This design was run with modified .lib files in place of the original ASAP7 PDK's. Gate delays, capacitances and power were changed (see the excerpt below), so these are not the results of the original ASAP7. The PDK's .lef, .gds and wire RC files are unchanged.

**src/rtl/cyclic74_pkg.sv**
```systemverilog
// Shared constants and types for the (7,4) cyclic encoder, g(x) = 1 + x + x^3.
// The x^3 term of g(x) is implicit; G_LO carries {g2,g1,g0}.
package cyclic74_pkg;

  localparam int N     = 7;
  localparam int K     = 4;
  localparam int R     = 3;
  localparam int CNT_W = 3;

  localparam logic [R-1:0] G_LO_DEFAULT = 3'b011;

  // Last counter value of the message phase and of the whole word.
  localparam logic [CNT_W-1:0] CNT_MSG_LAST = CNT_W'(K - 1);
  localparam logic [CNT_W-1:0] CNT_LAST     = CNT_W'(N - 1);

  typedef enum logic [1:0] {
    IDLE  = 2'd0,
    SHIFT = 2'd1,
    HOLD  = 2'd2
  } state_t;

endpackage

```
**src/rtl/cyclic74_lfsr.sv**
```systemverilog
// Serial 3-stage Galois LFSR dividing by g(x); the remainder is left in r.
// With gate_fb low the register just shifts toward r[2], draining the parity.
module cyclic74_lfsr
  import cyclic74_pkg::*;
#(
  parameter logic [R-1:0] G_LO = G_LO_DEFAULT
) (
  input  logic         clk,
  input  logic         rst_n,
  input  logic         clr,
  input  logic         en,
  input  logic         din,
  input  logic         gate_fb,
  output logic [R-1:0] r
);

  logic fb;

  assign fb = gate_fb & (din ^ r[2]);

  always_ff @(posedge clk) begin
    if (!rst_n) begin
      r <= '0;
    end else if (clr) begin
      r <= '0;
    end else if (en) begin
      r <= {r[1] ^ (G_LO[2] & fb), r[0] ^ (G_LO[1] & fb), G_LO[0] & fb};
    end
  end

endmodule

```
**src/rtl/cyclic74_enc_ctrl.sv**
```systemverilog
// Sequencer for the serial (7,4) cyclic encoder: accepts a message word,
// streams the systematic codeword c6 first, then holds it in parallel.
//
// state | meaning
// IDLE  | in_ready=1, waiting for in_valid
// SHIFT | 7 cycles: cnt 0..3 message bits, cnt 4..6 parity bits
// HOLD  | out_valid=1 until out_ready
module cyclic74_enc_ctrl
  import cyclic74_pkg::*;
#(
  parameter logic [R-1:0] G_LO = G_LO_DEFAULT
) (
  input  logic         clk,
  input  logic         rst_n,
  input  logic [K-1:0] data_in,
  input  logic         in_valid,
  output logic         in_ready,
  output logic [N-1:0] data_out,
  output logic         out_valid,
  input  logic         out_ready,
  output logic         ser_out,
  output logic         ser_valid,
  output logic         busy
);

  state_t           state_q, state_d;
  logic [CNT_W-1:0] cnt_q;
  logic [K-1:0]     msg_q;
  logic [N-1:0]     cw_q;
  logic [N-1:0]     data_out_q;
  logic [R-1:0]     lfsr_r;

  logic accept;
  logic shifting;
  logic msg_phase;
  logic last_bit;
  logic ser_bit;

  assign accept    = (state_q == IDLE) && in_valid;
  assign shifting  = (state_q == SHIFT);
  assign msg_phase = (cnt_q <= CNT_MSG_LAST);
  assign last_bit  = (cnt_q == CNT_LAST);

  // m[3-cnt] for cnt 0..3 is the bitwise complement of cnt[1:0].
  always_comb begin
    ser_bit = 1'b0;
    if (shifting) begin
      if (msg_phase) begin
        ser_bit = msg_q[~cnt_q[1:0]];
      end else begin
        ser_bit = lfsr_r[R-1];
      end
    end
  end

  always_comb begin
    state_d = state_q;
    case (state_q)
      IDLE: begin
        if (in_valid) begin
          state_d = SHIFT;
        end
      end
      SHIFT: begin
        if (last_bit) begin
          state_d = HOLD;
        end
      end
      HOLD: begin
        if (out_ready) begin
          state_d = IDLE;
        end
      end
      default: state_d = IDLE;
    endcase
  end

  always_ff @(posedge clk) begin
    if (!rst_n) begin
      state_q <= IDLE;
    end else begin
      state_q <= state_d;
    end
  end

  always_ff @(posedge clk) begin
    if (!rst_n) begin
      cnt_q      <= '0;
      msg_q      <= '0;
      cw_q       <= '0;
      data_out_q <= '0;
    end else begin
      if (accept) begin
        msg_q <= data_in;
        cnt_q <= '0;
      end else if (shifting) begin
        cnt_q <= cnt_q + CNT_W'(1);
        cw_q  <= {cw_q[N-2:0], ser_bit};
        // data_out only changes when a complete codeword lands.
        if (last_bit) begin
          data_out_q <= {cw_q[N-2:0], ser_bit};
        end
      end
    end
  end

  cyclic74_lfsr #(
    .G_LO(G_LO)
  ) u_lfsr (
    .clk    (clk),
    .rst_n  (rst_n),
    .clr    (accept),
    .en     (shifting),
    .din    (ser_bit),
    .gate_fb(msg_phase),
    .r      (lfsr_r)
  );

  assign in_ready  = (state_q == IDLE);
  assign out_valid = (state_q == HOLD);
  assign busy      = (state_q != IDLE);
  assign ser_valid = shifting;
  assign ser_out   = ser_bit;
  assign data_out  = data_out_q;

endmodule

```
**config.mk**
```make
export PLATFORM = asap7
export DESIGN_NAME = cyclic74_enc_ctrl
export DESIGN_NICKNAME = d
export VERILOG_FILES = /design/src/rtl/cyclic74_pkg.sv /design/src/rtl/cyclic74_lfsr.sv /design/src/rtl/cyclic74_enc_ctrl.sv
export SDC_FILE = /design/constraint.sdc
export NUM_CORES = 1
export LEC_CHECK = 0
export BC_NLDM_LIB_FILES = /design/modified/asap7sc7p5t_AO_RVT_FF_nldm_211120.lib /design/modified/asap7sc7p5t_INVBUF_RVT_FF_nldm_220122.lib /design/modified/asap7sc7p5t_OA_RVT_FF_nldm_211120.lib /design/modified/asap7sc7p5t_SIMPLE_RVT_FF_nldm_211120.lib /design/modified/asap7sc7p5t_SEQ_RVT_FF_nldm_220123.lib
export BUFFER_PORTS_ARGS = -buffer_cell BUFx2_ASAP7_75t_R
export CORE_ASPECT_RATIO = 1.25
export CORE_MARGIN = 1.2
export CORE_UTILIZATION = 55
export CORNER = BC
export CTS_CLUSTER_DIAMETER = 10
export DETAILED_ROUTE_END_ITERATION = 12
export PLACE_DENSITY = 0.81
export SYNTH_ARGS = -nofsm -noshare
export SYNTH_HDL_FRONTEND = slang
export SYNTH_SLANG_ARGS = --single-unit
```
**constraint.sdc**
```tcl
# times in ps, capacitances in fF
create_clock -name clk -period 180 [get_ports clk]
set_clock_uncertainty 5 [all_clocks]
set_input_delay 18 -clock clk [delete_from_list [all_inputs] [get_ports clk]]
set_output_delay 18 -clock clk [all_outputs]
set_load 2 [all_outputs]
```
**asap7_excerpts/config.mk**
```make
# From asap7/config.mk (excerpt)
# A value set with ?= is a default, which the design's own settings replace.
export DONT_USE_CELLS          = *x1p*_ASAP7* *xp*_ASAP7*
export DONT_USE_CELLS          += SDF* ICG*
export MIN_ROUTING_LAYER       ?= M2
export MIN_CLK_ROUTING_LAYER   ?= M4
export MAX_ROUTING_LAYER       ?= M7
```
**asap7_excerpts/tech.lef**
```lef
# From asap7/lef/asap7_tech_1x_201209.lef (excerpt)
LAYER M1
  TYPE ROUTING ;
  DIRECTION VERTICAL ;
  PITCH 0.036 ;
  WIDTH 0.018 ;
END M1
LAYER M2
  TYPE ROUTING ;
  DIRECTION HORIZONTAL ;
  WIDTH 0.018 ;
  PITCH 0.045 0.036 ;
END M2
LAYER M3
  TYPE ROUTING ;
  DIRECTION VERTICAL ;
  PITCH 0.036 ;
  WIDTH 0.018 ;
END M3
LAYER M4
  TYPE ROUTING ;
  DIRECTION HORIZONTAL ;
  PITCH 0.048 ;
  WIDTH 0.024 ;
END M4
LAYER M5
  TYPE ROUTING ;
  DIRECTION VERTICAL ;
  PITCH 0.048 ;
  WIDTH 0.024 ;
END M5
LAYER M6
  TYPE ROUTING ;
  DIRECTION HORIZONTAL ;
  PITCH 0.064 ;
  WIDTH 0.032 ;
END M6
LAYER M7
  TYPE ROUTING ;
  DIRECTION VERTICAL ;
  PITCH 0.064 ;
  WIDTH 0.032 ;
  TYPE ROUTING ;
  DIRECTION VERTICAL ;
END M7
# From asap7/lef/asap7sc7p5t_28_R_1x_220121a.lef (excerpt)
SITE asap7sc7p5t
  CLASS CORE ;
  SIZE 0.054 BY 0.270 ;
END asap7sc7p5t
```
**asap7_excerpts/setRC.tcl**
```tcl
# From asap7/setRC.tcl (excerpt)
# kohm/um and fF/um, for estimates until the routed wires are extracted.
set_layer_rc -layer M2 -resistance 4.62311E-02 -capacitance 1.84542E-01
set_layer_rc -layer M3 -resistance 3.63251E-02 -capacitance 1.53955E-01
set_layer_rc -layer M4 -resistance 2.03083E-02 -capacitance 1.89434E-01
set_layer_rc -layer M5 -resistance 1.93005E-02 -capacitance 1.71593E-01
set_layer_rc -layer M6 -resistance 1.18619E-02 -capacitance 1.76146E-01
set_layer_rc -layer M7 -resistance 1.25311E-02 -capacitance 1.47030E-01
set_wire_rc -signal -resistance 3.23151E-02 -capacitance 1.73323E-01
set_wire_rc -clock -resistance 5.13971E-02 -capacitance 1.44549E-01
```
**asap7_excerpts/modified/cells.lib**
```liberty
/* modified .lib: these are not the original PDK's values */
/* Excerpt of the modified library that the flow read. It holds, for a selection of cell families,
   the type with the most total area after synthesis (run 1). It also covers part of the worst setup
   path after layout (run 1). Some of that path's arcs have their delay table, with only the index
   points near the path's slews and loads. Where several tables fit an arc's edges, the slowest sets
   its delay; tables that set no delay on this path are left out. The other tables are samples, cut
   to their first index points. All files have the units and conditions of the first. Other cells,
   attributes and tables are omitted. */
/* /design/modified/asap7sc7p5t_AO_RVT_FF_nldm_211120.lib (modified) */
library (asap7sc7p5t_AO_RVT_FF_nldm_211120) {
  delay_model : table_lookup;
  capacitive_load_unit (1,ff);
  leakage_power_unit : "1pW";
  time_unit : "1ps";
  voltage_unit : "1V";
  input_threshold_pct_fall : 50;
  input_threshold_pct_rise : 50;
  nom_voltage : 0.77;
  output_threshold_pct_fall : 50;
  output_threshold_pct_rise : 50;
  slew_lower_threshold_pct_fall : 10;
  slew_lower_threshold_pct_rise : 10;
  slew_upper_threshold_pct_fall : 90;
  slew_upper_threshold_pct_rise : 90;
  lu_table_template (delay_template_7x7_x1) {
    variable_1 : input_net_transition;
    variable_2 : total_output_net_capacitance;
  }
  power_lut_template (power_template_7x7_x1) {
    variable_1 : input_transition_time;
    variable_2 : total_output_net_capacitance;
  }
  cell (AO21x1_ASAP7_75t_R) {
    area : 0.08748;
    leakage_power () {
      value : 81.1949;
    }
    pin (Y) {
      direction : output;
      function : "(A1 * A2) + (B)";
      max_capacitance : 46.08;
      timing () {
        related_pin : "B";
        timing_sense : positive_unate;
        timing_type : combinational;
        when : "(!A1 * A2)";
        cell_fall (delay_template_7x7_x1) {
          index_1 ("10, 20");
          index_2 ("0.72, 1.44, 2.88");
          values ( \
            "15.6177, 17.7368, 21.4046", \
            "17.6436, 19.7838, 23.4737" \
          );
        }
      }
      internal_power () {
        related_pin : "B";
        when : "(!A1 * !A2)";
        rise_power (power_template_7x7_x1) {
          index_1 ("5, 10, 20");
          index_2 ("0.72, 1.44, 2.88");
          values ( \
            "0.144493, 0.151291, 0.157186", \
            "0.137555, 0.143149, 0.14925", \
            "0.133493, 0.138563, 0.145007" \
          );
        }
      }
    }
    pin (A1) {
      direction : input;
      capacitance : 0.694409;
    }
    pin (A2) {
      direction : input;
      capacitance : 0.710274;
    }
    pin (B) {
      direction : input;
      capacitance : 0.710599;
    }
  }
}
/* /design/modified/asap7sc7p5t_INVBUF_RVT_FF_nldm_220122.lib (modified) */
library (asap7sc7p5t_INVBUF_RVT_FF_nldm_211120) {
  lu_table_template (delay_template_7x7_x1) {
    variable_1 : input_net_transition;
    variable_2 : total_output_net_capacitance;
  }
  cell (BUFx3_ASAP7_75t_R) {
    area : 0.08748;
    pin (Y) {
      direction : output;
      function : "A";
      max_capacitance : 92.16;
      timing () {
        related_pin : "A";
        timing_sense : positive_unate;
        timing_type : combinational;
        cell_fall (delay_template_7x7_x1) {
          index_1 ("5, 10");
          index_2 ("1.44, 2.88");
          values ( \
            "12.6623, 14.3371", \
            "14.3408, 16.0168" \
          );
        }
      }
    }
    pin (A) {
      direction : input;
      capacitance : 0.81141;
    }
  }
  cell (BUFx6f_ASAP7_75t_R) {
    area : 0.1458;
    leakage_power () {
      value : 331.381;
    }
    pin (Y) {
      direction : output;
      function : "A";
      max_capacitance : 184.32;
    }
    pin (A) {
      direction : input;
      capacitance : 1.5598;
    }
  }
  cell (INVx1_ASAP7_75t_R) {
    area : 0.04374;
    leakage_power () {
      value : 25.7668;
    }
    pin (Y) {
      direction : output;
      function : "!A";
      max_capacitance : 46.08;
      timing () {
        related_pin : "A";
        timing_sense : negative_unate;
        timing_type : combinational;
        cell_rise (delay_template_7x7_x1) {
          index_1 ("5, 10");
          index_2 ("0.72, 1.44, 2.88");
          values ( \
            "3.1918, 4.40543, 6.78193", \
            "4.1001, 5.43889, 7.80468" \
          );
        }
      }
    }
    pin (A) {
      direction : input;
      capacitance : 0.793111;
    }
  }
}
/* /design/modified/asap7sc7p5t_OA_RVT_FF_nldm_211120.lib (modified) */
library (asap7sc7p5t_OA_RVT_FF_nldm_211120) {
  lu_table_template (delay_template_7x7_x1) {
    variable_1 : input_net_transition;
    variable_2 : total_output_net_capacitance;
  }
  power_lut_template (power_template_7x7_x1) {
    variable_1 : input_transition_time;
    variable_2 : total_output_net_capacitance;
  }
  cell (OA211x2_ASAP7_75t_R) {
    area : 0.11664;
    leakage_power () {
      value : 124.153;
    }
    pin (Y) {
      direction : output;
      function : "(A1 * B * C) + (A2 * B * C)";
      max_capacitance : 92.16;
      timing () {
        related_pin : "B";
        timing_sense : positive_unate;
        timing_type : combinational;
        when : "(A1 * A2 * C)";
        cell_fall (delay_template_7x7_x1) {
          index_1 ("5, 10");
          index_2 ("1.44, 2.88");
          values ( \
            "27.6166, 30.7258", \
            "29.3269, 32.4325" \
          );
        }
      }
      internal_power () {
        related_pin : "C";
        when : "(!A1 * A2 * B)";
        rise_power (power_template_7x7_x1) {
          index_1 ("5, 10, 20");
          index_2 ("1.44, 2.88, 5.76");
          values ( \
            "0.174147, 0.1787, 0.185707", \
            "0.172532, 0.176931, 0.183998", \
            "0.170528, 0.174244, 0.176411" \
          );
        }
      }
    }
    pin (A1) {
      direction : input;
      capacitance : 0.557401;
    }
    pin (A2) {
      direction : input;
      capacitance : 0.587532;
    }
    pin (B) {
      direction : input;
      capacitance : 0.450128;
    }
    pin (C) {
      direction : input;
      capacitance : 0.460679;
    }
  }
  cell (OA21x2_ASAP7_75t_R) {
    area : 0.10206;
    pin (Y) {
      direction : output;
      function : "(A1 * B) + (A2 * B)";
      max_capacitance : 92.16;
      timing () {
        related_pin : "A2";
        timing_sense : positive_unate;
        timing_type : combinational;
        cell_fall (delay_template_7x7_x1) {
          index_1 ("5, 10");
          index_2 ("1.44, 2.88, 5.76");
          values ( \
            "18.2421, 20.9259, 25.3794", \
            "19.7509, 22.3797, 26.8291" \
          );
        }
      }
    }
    pin (A1) {
      direction : input;
      capacitance : 0.636908;
    }
    pin (A2) {
      direction : input;
      capacitance : 0.667945;
    }
    pin (B) {
      direction : input;
      capacitance : 0.655411;
    }
  }
}
/* /design/modified/asap7sc7p5t_SIMPLE_RVT_FF_nldm_211120.lib (modified) */
library (asap7sc7p5t_SIMPLE_RVT_FF_nldm_250407) {
  lu_table_template (delay_template_7x7) {
    variable_1 : input_net_transition;
    variable_2 : total_output_net_capacitance;
  }
  cell (AND2x2_ASAP7_75t_R) {
    area : 0.08748;
    cell_leakage_power : 133.429;
    leakage_power () {
      value : 133.429;
    }
    pin (Y) {
      direction : output;
      function : "(A * B)";
      max_capacitance : 92.16;
      timing () {
        related_pin : "A";
        timing_sense : positive_unate;
        timing_type : combinational;
        cell_rise (delay_template_7x7) {
          index_1 ("5, 10, 20");
          index_2 ("1.44, 2.88, 5.76");
          values ( \
            "12.1676, 14.2511, 17.8451", \
            "12.9798, 15.0613, 18.6505", \
            "14.4292, 16.5217, 20.1216" \
          );
        }
      }
    }
    pin (A) {
      direction : input;
      capacitance : 0.672977;
    }
    pin (B) {
      direction : input;
      capacitance : 0.686643;
    }
  }
  cell (NAND2x1_ASAP7_75t_R) {
    area : 0.08748;
    cell_leakage_power : 72.2926;
    leakage_power () {
      value : 72.2926;
    }
    pin (Y) {
      direction : output;
      function : "(!A) + (!B)";
      max_capacitance : 46.08;
      timing () {
        related_pin : "A";
        timing_sense : negative_unate;
        timing_type : combinational;
        cell_fall (delay_template_7x7) {
          index_1 ("20, 40");
          index_2 ("0.72, 1.44");
          values ( \
            "4.80774, 6.01791", \
            "5.63485, 7.17652" \
          );
        }
      }
    }
    pin (A) {
      direction : input;
      capacitance : 1.2732;
    }
    pin (B) {
      direction : input;
      capacitance : 1.27505;
    }
  }
  cell (NOR2x1_ASAP7_75t_R) {
    area : 0.08748;
    cell_leakage_power : 42.2031;
    leakage_power () {
      value : 42.2031;
    }
    pin (Y) {
      direction : output;
      function : "(!A * !B)";
      max_capacitance : 46.08;
      timing () {
        related_pin : "A";
        timing_sense : negative_unate;
        timing_type : combinational;
        cell_rise (delay_template_7x7) {
          index_1 ("5, 10, 20");
          index_2 ("0.72, 1.44, 2.88");
          values ( \
            "5.97205, 7.63477, 10.8868", \
            "7.04476, 8.76055, 12.0289", \
            "8.42676, 10.4725, 14.1041" \
          );
        }
      }
    }
    pin (A) {
      direction : input;
      capacitance : 1.52522;
    }
    pin (B) {
      direction : input;
      capacitance : 1.54587;
    }
  }
  cell (OR3x1_ASAP7_75t_R) {
    area : 0.08748;
    cell_leakage_power : 59.7015;
    leakage_power () {
      value : 59.7015;
    }
    pin (Y) {
      direction : output;
      function : "(A) + (B) + (C)";
      max_capacitance : 46.08;
      timing () {
        related_pin : "A";
        timing_sense : positive_unate;
        timing_type : combinational;
        cell_rise (delay_template_7x7) {
          index_1 ("5, 10");
          index_2 ("0.72, 1.44");
          values ( \
            "5.99132, 7.23966", \
            "6.83532, 8.08524" \
          );
        }
      }
    }
    pin (A) {
      direction : input;
      capacitance : 0.647158;
    }
    pin (B) {
      direction : input;
      capacitance : 0.607055;
    }
    pin (C) {
      direction : input;
      capacitance : 0.639805;
    }
  }
  cell (XNOR2x2_ASAP7_75t_R) {
    area : 0.16038;
    cell_leakage_power : 143.559;
    leakage_power () {
      value : 143.559;
    }
    pin (Y) {
      direction : output;
      function : "(A * B) + (!A * !B)";
      max_capacitance : 92.16;
      timing () {
        related_pin : "A";
        timing_sense : non_unate;
        timing_type : combinational;
        cell_rise (delay_template_7x7) {
          index_1 ("5, 10, 20");
          index_2 ("1.44, 2.88");
          values ( \
            "14.7221, 16.3319", \
            "15.5424, 17.1561", \
            "16.9782, 18.5898" \
          );
        }
      }
    }
    pin (A) {
      direction : input;
      capacitance : 1.58007;
    }
    pin (B) {
      direction : input;
      capacitance : 1.48094;
    }
  }
}
/* /design/modified/asap7sc7p5t_SEQ_RVT_FF_nldm_220123.lib (modified) */
library (asap7sc7p5t_SEQ_RVT_FF_nldm_220123) {
  lu_table_template (delay_template_7x7) {
    variable_1 : input_net_transition;
    variable_2 : total_output_net_capacitance;
  }
  power_lut_template (passive_power_template_7x1) {
    variable_1 : input_transition_time;
  }
  cell (DFFHQNx1_ASAP7_75t_R) {
    area : 0.2916;
    leakage_power () {
      value : 122.065;
    }
    pin (QN) {
      direction : output;
      function : "IQN";
      max_capacitance : 46.08;
    }
    pin (CLK) {
      direction : input;
      capacitance : 0.709934;
      internal_power () {
        when : "(!D * !QN)";
        fall_power (passive_power_template_7x1) {
          index_1 ("5, 10");
          values ( \
            "0.598549, 0.593718" \
          );
        }
      }
    }
    pin (D) {
      direction : input;
      capacitance : 0.845036;
    }
    ff (IQN,IQNN) {
      clocked_on : "CLK";
      next_state : "!D";
    }
  }
  cell (DFFHQNx2_ASAP7_75t_R) {
    area : 0.30618;
    pin (QN) {
      direction : output;
      function : "IQN";
      max_capacitance : 92.16;
      timing () {
        related_pin : "CLK";
        timing_sense : non_unate;
        timing_type : rising_edge;
        cell_rise (delay_template_7x7) {
          index_1 ("20, 40");
          index_2 ("2.88, 5.76, 11.52");
          values ( \
            "35.0602, 39.6035, 46.9323", \
            "37.8445, 42.3873, 49.7162" \
          );
        }
      }
    }
    pin (CLK) {
      direction : input;
      capacitance : 0.709864;
    }
    pin (D) {
      direction : input;
      capacitance : 0.845312;
    }
    ff (IQN,IQNN) {
      clocked_on : "CLK";
      next_state : "!D";
    }
  }
}
```
The following results are with the modified .lib, not the original.
# Use of the excerpt's cells after synthesis (run 1)
# synth_cell_usage
lib_cell,count,area_um2
DFFHQNx1,25,7.290
OA211x2,20,2.333
AO21x1,12,1.050
INVx1,23,1.006
OR3x1,9,0.787
AND2x2,7,0.612
NAND2x1,7,0.612
OA21x2,6,0.612
XNOR2x2,3,0.481
BUFx6f,2,0.292
NOR2x1,1,0.087
types not in the excerpt (10),15,1.837
total,130,17.000

# Worst setup path after layout (run 1), arc by arc
# Loads are pin plus wire capacitance. Wire resistance can move a delay away from a plain table lookup.
# layout_path_start
path_type,reg2out
launch_clk_at_ps,42.3
# layout_path_arcs
lib_cell,pins,edge_in_out,wire_delay_in_ps,input_transition_ps,load_fF,arc_delay_ps,t_out_ps
DFFHQNx2,CLK->QN,rise->rise,0.0,38.9,5.76,42.0,84.3
NAND2x1,A->Y,rise->fall,0.5,21.9,1.27,5.8,90.6
OA211x2,B->Y,fall->fall,0.1,7.3,0.81,27.0,117.8
AO21x1,B->Y,fall->fall,0.1,10.2,0.80,15.9,133.7
OA21x2,A2->Y,fall->fall,0.1,7.3,1.72,19.4,153.1
BUFx3,A->Y,fall->fall,0.2,9.6,2.12,14.9,168.3
# layout_capture
arrival_ps,168.5
required_ps,157.0
path_slack_ps,-11.5

The following results are with the modified .lib, not the original.
==> out/results.ini, run 1 <==
[global_routing]
grt_max_degree=20
grt_util_m3_pct=12.1
gr-usage-m2_pct=10.8
m4_usage_pct=2.28
grt_pass1_vias=1158
gr-max-usage-layer=M3
grtUsageTotal_pct=5.76
grt_pass1_wl_um=473
overflow=0

[routing]
wl_per_cell_um=1.37
drtAntennaViolNets=0
vias=1180
drcViolationCount=0
first_pass_iters=3
routed_via_density=5.76
wl_um=280
drt_first_iter_violations=46

[yosys]
seq_area_frac_synth_pct=42.9
syn_inst=130
synth_area_leaders=DFFHQNx1, OA211x2, AO21x1
yosysWarnings=1
synth_most_common_cell=DFFHQNx1
synth_area_um2=17.0
synth_top_area_share_pct=42.9
yosys_most_used_dff=DFFHQNx1
synthDistinctLibCells=21
async_reset_ff_share_pct=0
synth_nets=138
synth_top_area_cell=DFFHQNx1
syn_avg_cell_area_um2=0.131
ys_seq_elements=25
synth_commonest_cells=DFFHQNx1, INVx1, OA211x2

[sta]
rsz0062_at_grt=yes
maxSlewHeadroom_pct=84.9
worst_slew_pin_slew_ps=48.4
hold_viol_final=0
min_period_over_period_pct=106
finalSetupViolCount=1
final.setup.worst_slack_ps=-11.5
slew_viol_final=0
layout_min_cycle_time_ps=191
fmax_mhz=5220

[placed_design]
port_buffers=19
hpwl_um=203
pre_cts_ws_ps=27.3
gp_congestion=0.453

[floorplanning]
rows=22
io_pins=20
die_w_um=7.37
core_area_um2=29.2
start_util_pct=58.2
dieArea_um2=63.5
die_h_um=8.62

[clock_network]
clock_sinks=25
htreeDepth=1
cts_tree=done
cts.path.max_buffers=2
cts.clk_slew.worst_paths_ps=39
clkLatencyLatePin_ps=42
cts_buffers=3
cts.root.buffer_cell=BUFx2

[setup_path]
cp.required_ps=157
endpoint_kind=output port
startpoint_type=flop
cp.arrival_ps=168
criticalPathCategory=flop to output port
crit_fanout=6

[final_layout]
n_fill_cell=162
drive_above_1_share_pct=49.7
antennaDiodeCount=0
syn_to_final_growth_pct=20.4
nNetsFinal=170

[status]
violations=negative setup slack
status=complete, but fails checks

[power_and_ir_drop]
power_density_nw_per_um2=18900
power_mw=0.388
irDropWorstVdd_mv=11.0
leakage_nw=14.1

[hold_path]
hold_class=input port to flop

[job]
max-cap-violations=0

worst max-delay path, cell delays in order, from the launching register on:
cell and delay [ps]:
DFFHQNx2 42, NAND2x1 6, OA211x2 27, AO21x1 16, OA21x2 19, BUFx3 15
flip-flops by register name, summed over array words and instances (netlist names):
register	count
cnt_q	3
u_lfsr.r	3
cw_q	6
data_out	7
state_q	2
msg_q	4
path summary, 6_finish.rpt:
check                  start          end  slack, ps  depth (start not counted)
hold / removal         rst_n   state_q[1]          3                          3
setup reg to reg    cnt_q[1]  u_lfsr.r[1]         27                          5
hold reg to reg   state_q[0]   state_q[1]         36                          3
setup / recovery    cnt_q[1]      ser_out        -11                          5
cells in the final DEF (no fill, tap or decap), types with 6 or more instances in the layout:
master,count
DFFHQNx1,22
OR3x1,9
AND2x2,7
NAND2x1,7
AO21x1,12
INVx1,22
BUFx3,7
BUFx2,27
OA211x2,20
OA21x2,6
power by group:
group          internal (mW)  switching [mW]  total [mW]
Clock                 0.0391          0.0792       0.118
Sequential             0.182         0.00713       0.189
Combinational         0.0387          0.0414      0.0801
per-stage QoR:
step | utilization (%) | cell area [um2] | instances | hold slack [ps] | setup TNS (ps)
final | 70.1 | 20.5 | 205 | 3.30 | -11.5
after global routing | 70.1 | 20.5 | 205 | 4.62 | -16.7
after CTS | 68.7 | 20.1 | 201 | 3.76 | -11.4
after detailed placement | 65.6 | 19.1 | 190 | 31.9 | 0
after global placement | 65.6 | 19.1 | 190 | 30.7 | 0
after floorplan | - | 17.0 | 130 | 18.5 | 0
layer usage:
metal	share of wire [%]	wire length (um)	vias up
M1	-	-	499
M2	36	100	624
M3	52	146	43
M4	7.5	21	14
M5	4.3	12	0
M6	0	0	0
M7	0	0	-
layout make-up:
cell class	instances	area (um2)	share of cell area [%]
tap	44	1.28	6.27
multi-input combinational	75	7.89	38.5
sequential	25	7.33	35.8
inverter	25	1.14	5.56
clock buffer	4	0.321	1.57
timing repair buffer	32	2.51	12.3
logic make-up (layout without fill, tap and decap cells):
kind of cell / count (synthesis) / after routing / synth area share (%)
XOR/XNOR: 4 / 4 / 3.86
AO/OA/AOI/OAI: 43 / 43 / 27.4
buffers and inverters: 30 / 61 / 10.7
AND/OR/NAND/NOR: 28 / 28 / 15.1
flip-flops: 25 / 25 / 42.9
what timing repair did:
item | CTS | global route
resized for setup | 5 | 2
pin swaps | 1 | 0
hold buffers | 6 | 0
setup endpoints to repair | 2 | 2
endpoints found under the hold margin | 5 | 0
setup buffers | 1 | 4
No activity file was read; power rests on OpenSTA's default activity.
==> run 2, diff against run 1 <==
clock period = 240 ps   (was 180 ps; I/O delays follow)
The following results are with the modified .lib, not the original.
==> out/results.ini, run 2 (same netlist as run 1, synthesis figures left out) <==
[status]
status=finished clean  ; was complete, but fails checks

[setup_path]
startpoint_type=flop  ; unchanged
cpPeakStageDelay_ps=48  ; was 42 ps
cpMaxStageDelayCell=DFFHQNx1  ; was DFFHQNx2
endpoint_kind=output port  ; unchanged
crit_fanout=10  ; was 6
cp_cell_sequence=INVx2 > NAND2x2 > INVx1 > OA21x2 > OA21x2 > BUFx2  ; was NAND2x1 > OA211x2 > AO21x1 > OA21x2 > BUFx3
cp.arrival_ps=178  ; was 168 ps
crit_family=flip-flops  ; was compound AO/OA/AOI/OAI gates
cp.required_ps=211  ; was 157 ps
critical_path_depth=6  ; was 5
rr_worst_depth=6  ; was 5
worst-path-buf-inv=3  ; was 1
critPathMostFrequentCell=OA21x2
criticalPathCategory=flop to output port  ; unchanged

[global_routing]
grtUsageTotal_pct=5.36  ; was 5.76%
grt_max_degree=20  ; unchanged
overflow=0  ; unchanged
grt_pass1_vias=1093  ; was 1,158
grt_pass1_wl_um=451  ; was 473 um

[hold_path]
min_delay_path_depth=2  ; was 3
hold_class=input port to flop  ; unchanged

[placed_design]
port_buffers=19  ; unchanged
gp_congestion=0.469  ; was 0.453
placed_area_um2=19.1  ; about the same
hpwl_um=217  ; was 203 um

[sta]
min_period_over_period_pct=86.4
rsz0062_at_grt=no  ; was yes
slew_viol_final=0  ; unchanged
fin_hold_ws_ps=1.37  ; was 3.30 ps
layout_min_cycle_time_ps=207
maxSlewHeadroom_pct=84.8  ; was 84.9%
finalSetupViolCount=0  ; was 1
worst_slew_pin_slew_ps=48.6  ; was 48.4 ps
setup_tns_ps=0  ; was -11.5 ps
fmax_mhz=4820
hold_viol_final=0  ; unchanged

[power_and_ir_drop]
leakage_nw=12.8  ; was 14.1 nW
power_density_nw_per_um2=14500  ; was 18,900 nW/um2
irDropWorstVdd_mv=8.25  ; was 11.0 mV

[floorplanning]
start_util_pct=58.2  ; unchanged
core_area_um2=29.2  ; unchanged
die_w_um=7.37  ; unchanged
dieArea_um2=63.5  ; unchanged
rows=22  ; unchanged
die_h_um=8.62  ; unchanged
io_pins=20  ; unchanged

[clock_network]
cts.clk_slew.worst_paths_ps=39  ; about the same
cts_setup_buffers=0  ; was 1
cts.root.buffer_cell=BUFx2  ; unchanged
clock_sinks=25  ; unchanged
cts_buffers=3  ; unchanged
clkLatencyLatePin_ps=43  ; was 42 ps
ctsResizeCount=0  ; was 5
cts_tree=done  ; unchanged
cts.path.max_buffers=2  ; unchanged
htreeDepth=1  ; unchanged

[final_layout]
final_cell_mix=BUFx2, DFFHQNx1, INVx1, OA211x2, AO21x1  ; was BUFx2, INVx1, DFFHQNx1, OA211x2, AO21x1
antennaDiodeCount=0  ; unchanged
final_util_pct=67.4  ; was 70.1%
drive_above_1_share_pct=44.4  ; was 49.7%
nNetsFinal=162  ; was 170
largest_register_ff_count=7  ; unchanged
syn_to_final_growth_pct=15.7  ; was 20.4%
layout_commonest_cell=BUFx2  ; unchanged
fin_area_um2=19.7  ; was 20.5 um2

[routing]
drcViolationCount=0  ; unchanged
routed_via_density=5.90  ; was 5.76
first_pass_iters=2  ; was 3
drtAntennaViolNets=0  ; unchanged
vias=1163  ; was 1,180
wl_um=273  ; was 280 um
wl_per_cell_um=1.39  ; was 1.37 um
drt_first_iter_violations=69  ; was 46

[job]
max-cap-violations=0  ; unchanged

## run 2: changes by cell type in the layout (fill, tap and decap cells not counted)
cell / previous run / this run
BUFx6f: 1 / 0
DFFHQNx1: 22 / 25
INVx2: 3 / 2
INVx1: 22 / 23
DFFHQNx2: 3 / 0
BUFx2: 27 / 26
BUFx3: 7 / 1
## run 2: area by class of cell
class	instances	area (um2)
clock buffer	4	0.321
multi-input combinational	75	7.89
sequential	25	7.29
inverter	25	1.12
tap	44	1.28
fill	158	9.52
timing repair buffer	24	1.76
## run 2: power breakdown
group	switching, mW	internal [mW]	leakage [nW]	total (mW)
combinational	0.0286	0.0252	9.24	0.0538
sequential	0.00664	0.137	3.31	0.143
clock	0.0589	0.0294	0.262	0.0883
total	0.0942	0.191	12.8	0.285
## run 2: path summary, 6_finish.rpt
kind,slack [ps],start,to
min,1,data_in[3],msg_q[3]
max reg2reg,72,state_q[0],data_out[3]
min reg2reg,40,cw_q[2],data_out[3]
max,33,state_q[0],ser_out
## run 2: timing repair
action,CTS,global route
endpoints found under the hold margin,1,3
setup endpoints to repair,0,0
hold buffers,1,3
## run 2: per-layer routing
metal	up-vias	GRT usage [%]	wire length, um
M1	483	-	-
M2	612	10.2	92
M3	57	11.8	147
M4	11	2.34	25
M5	0	1.41	6
M6	0	0	0
M7	-	0	0
## run 2: stage by stage
| stage | cells | setup WS (ps) | total power, mW |
|---|---|---|---|
| after global placement | 189 | 79.4 | 0.200 |
| after global routing | 197 | 26.1 | 0.292 |
| after detailed placement | 189 | 76.5 | 0.200 |
| after floorplan | 130 | 96.6 | 0.196 |
| after CTS | 194 | 33.5 | 0.285 |
| final | 197 | 32.7 | 0.285 |
==> run 3, diff against run 2 <==
CELL_PAD_IN_SITES_DETAIL_PLACEMENT = 0   (was unset)
CELL_PAD_IN_SITES_GLOBAL_PLACEMENT = 1   (was unset)
CORE_UTILIZATION = 47   (was 55)
PLACE_DENSITY = 0.86   (was 0.81)
The following results are with the modified .lib, not the original.
==> out/results.ini, run 3 (same netlist as run 1, synthesis figures left out) <==
[sta]
slew_viol_final=0  ; unchanged
fmax_mhz=4810  ; was 4820 MHz
maxSlewHeadroom_pct=85.6  ; was 84.8%
worst_slew_pin_slew_ps=46.1  ; was 48.6 ps
fin_hold_ws_ps=1.11  ; was 1.37 ps
finalSetupViolCount=0  ; unchanged
rsz0062_at_grt=no  ; unchanged
min_period_over_period_pct=86.6  ; was 86.4%
layout_min_cycle_time_ps=208  ; was 207 ps
hold_viol_final=0  ; unchanged
setup_tns_ps=0  ; unchanged

[global_routing]
grt_pass1_vias=1106  ; was 1,093
grtUsageTotal_pct=5.16  ; was 5.36%
grt_max_degree=20  ; unchanged
grt_util_m3_pct=10.6  ; was 11.8%
overflow=0  ; unchanged
gr-usage-m2_pct=10.8  ; was 10.2%
m4_usage_pct=1.66  ; was 2.34%
grt_pass1_wl_um=477  ; was 451 um
gr-max-usage-layer=M2  ; was M3

[clock_network]
cts.clk_slew.worst_paths_ps=39  ; about the same
cts_tree=done  ; unchanged
cts_buffers=3  ; unchanged
clock_sinks=25  ; unchanged
ctsResizeCount=0  ; unchanged
htreeDepth=1  ; unchanged
cts.path.max_buffers=2  ; unchanged
clkLatencyLatePin_ps=42  ; was 43 ps
cts.root.buffer_cell=BUFx2  ; unchanged

[final_layout]
syn_to_final_growth_pct=16.4  ; was 15.7%
largest_register_ff_count=7  ; unchanged
multi_input_area_um2=7.89  ; unchanged
final_util_pct=57.7  ; was 67.4%
nNetsFinal=162  ; unchanged
antennaDiodeCount=0  ; unchanged
register_area_um2=7.29  ; unchanged
final_cell_mix=BUFx2, DFFHQNx1, INVx1, OA211x2, AO21x1  ; unchanged
fin_area_um2=19.8  ; was 19.7 um2
drive_above_1_share_pct=44.4  ; unchanged
layout_commonest_cell=BUFx2  ; unchanged
n_fill_cell=196  ; was 158

[placed_design]
port_buffers=19  ; unchanged
gp_congestion=0.469  ; about the same
placed_area_um2=19.2  ; was 19.1 um2
hpwl_um=225  ; was 217 um

[job]
max-cap-violations=0  ; unchanged

[routing]
first_pass_iters=2  ; unchanged
vias=1147  ; was 1,163
wl_um=280  ; was 273 um
drt_first_iter_violations=25  ; was 69
drcViolationCount=0  ; unchanged
wl_per_cell_um=1.39  ; about the same
drtAntennaViolNets=0  ; unchanged
routed_via_density=5.71  ; was 5.90

[power_and_ir_drop]
irDropWorstVdd_mv=6.61  ; was 8.25 mV
power.internal_mw=0.191  ; about the same
p_comb_share_pct=18.8  ; was 18.9%
switchingPower_mw=0.0935  ; was 0.0942 mW
pwr-share-seq_pct=50.3  ; was 50.2%
power_density_nw_per_um2=14400  ; was 14,500 nW/um2
pwr-share-clk_pct=30.8  ; was 30.9%
leakage_nw=12.8  ; unchanged
switching_share_pct=32.9  ; was 33.0%

[setup_path]
cp.required_ps=211  ; about the same
startpoint_type=flop  ; unchanged
criticalPathCategory=flop to output port  ; unchanged
rr_worst_depth=6  ; unchanged
cp.arrival_ps=179  ; was 178 ps
crit_fanout=10  ; unchanged
endpoint_kind=output port  ; unchanged

[hold_path]
hold_class=input port to flop  ; unchanged
min_delay_path_depth=2  ; unchanged

[floorplanning]
core_area_um2=34.3  ; was 29.2 um2
start_util_pct=49.6  ; was 58.2%
rows=24  ; was 22
io_pins=20  ; unchanged
die_w_um=7.78  ; was 7.37 um
dieArea_um2=71.0  ; was 63.5 um2
die_h_um=9.12  ; was 8.62 um

[status]
status=finished clean  ; unchanged

[run 3: cell counts in the layout (fill, tap and decap cells not counted)]
No cell type changed its count.
[run 3: per-stage QoR]
step | worst slack [ps] | power, mW | instances
after floorplan | 96.6 | 0.196 | 130
after global placement | 80.1 | 0.200 | 193
after detailed placement | 78.2 | 0.200 | 193
after CTS | 32.0 | 0.285 | 198
after global routing | 24.7 | 0.293 | 201
final | 32.1 | 0.285 | 201
[run 3: final cells by class]
| type | count | share of cell area (%) |
|---|---|---|
| Timing Repair Buffer | 24 | 8.92 |
| Tap cell | 48 | 7.07 |
| Multi-Input combinational cell | 75 | 39.9 |
| Sequential cell | 25 | 36.8 |
| Clock buffer | 4 | 1.62 |
| Inverter | 25 | 5.67 |
[run 3: timing repair]
action                                  4_1_cts  5_1_grt
setup buffers                                 0        0
endpoints found under the setup margin        0        0
hold buffers                                  1        3
endpoints found under the hold margin         1        3
[run 3: power groups by stage]
stage          combinational (mW)  sequential, mW  clock (mW)
5_1_grt                    0.0570           0.144      0.0924
6_report                   0.0536           0.143      0.0878
3_3_place_gp               0.0519           0.148           0
3_5_place_dp               0.0523           0.148           0
2_1_floorplan              0.0495           0.146           0
4_1_cts                    0.0529           0.143      0.0886
[run 3: critical path, stage by stage (launching register included)]
cell and delay, ps:
DFFHQNx1 48, INVx2 10, NAND2x2 7, INVx1 16
OA21x2 21, OA21x2 18, BUFx2 16
[run 3: worst paths after layout]
path	startpoint	end	slack [ps]
max	state_q[0]	ser_out	32
min	data_in[3]	msg_q[3]	1
max reg2reg	state_q[0]	data_out[5]	80
min reg2reg	cw_q[4]	data_out[5]	39
[run 3: layer usage]
| metal | part of all wire (%) | vias to the layer above | wire (um) |
|---|---|---|---|
| M1 | - | 482 | - |
| M2 | 38 | 616 | 107 |
| M3 | 51 | 36 | 143 |
| M4 | 6.8 | 13 | 19 |
| M5 | 3.2 | 0 | 9 |
| M6 | 0 | 0 | 0 |
| M7 | 0 | - | 0 |
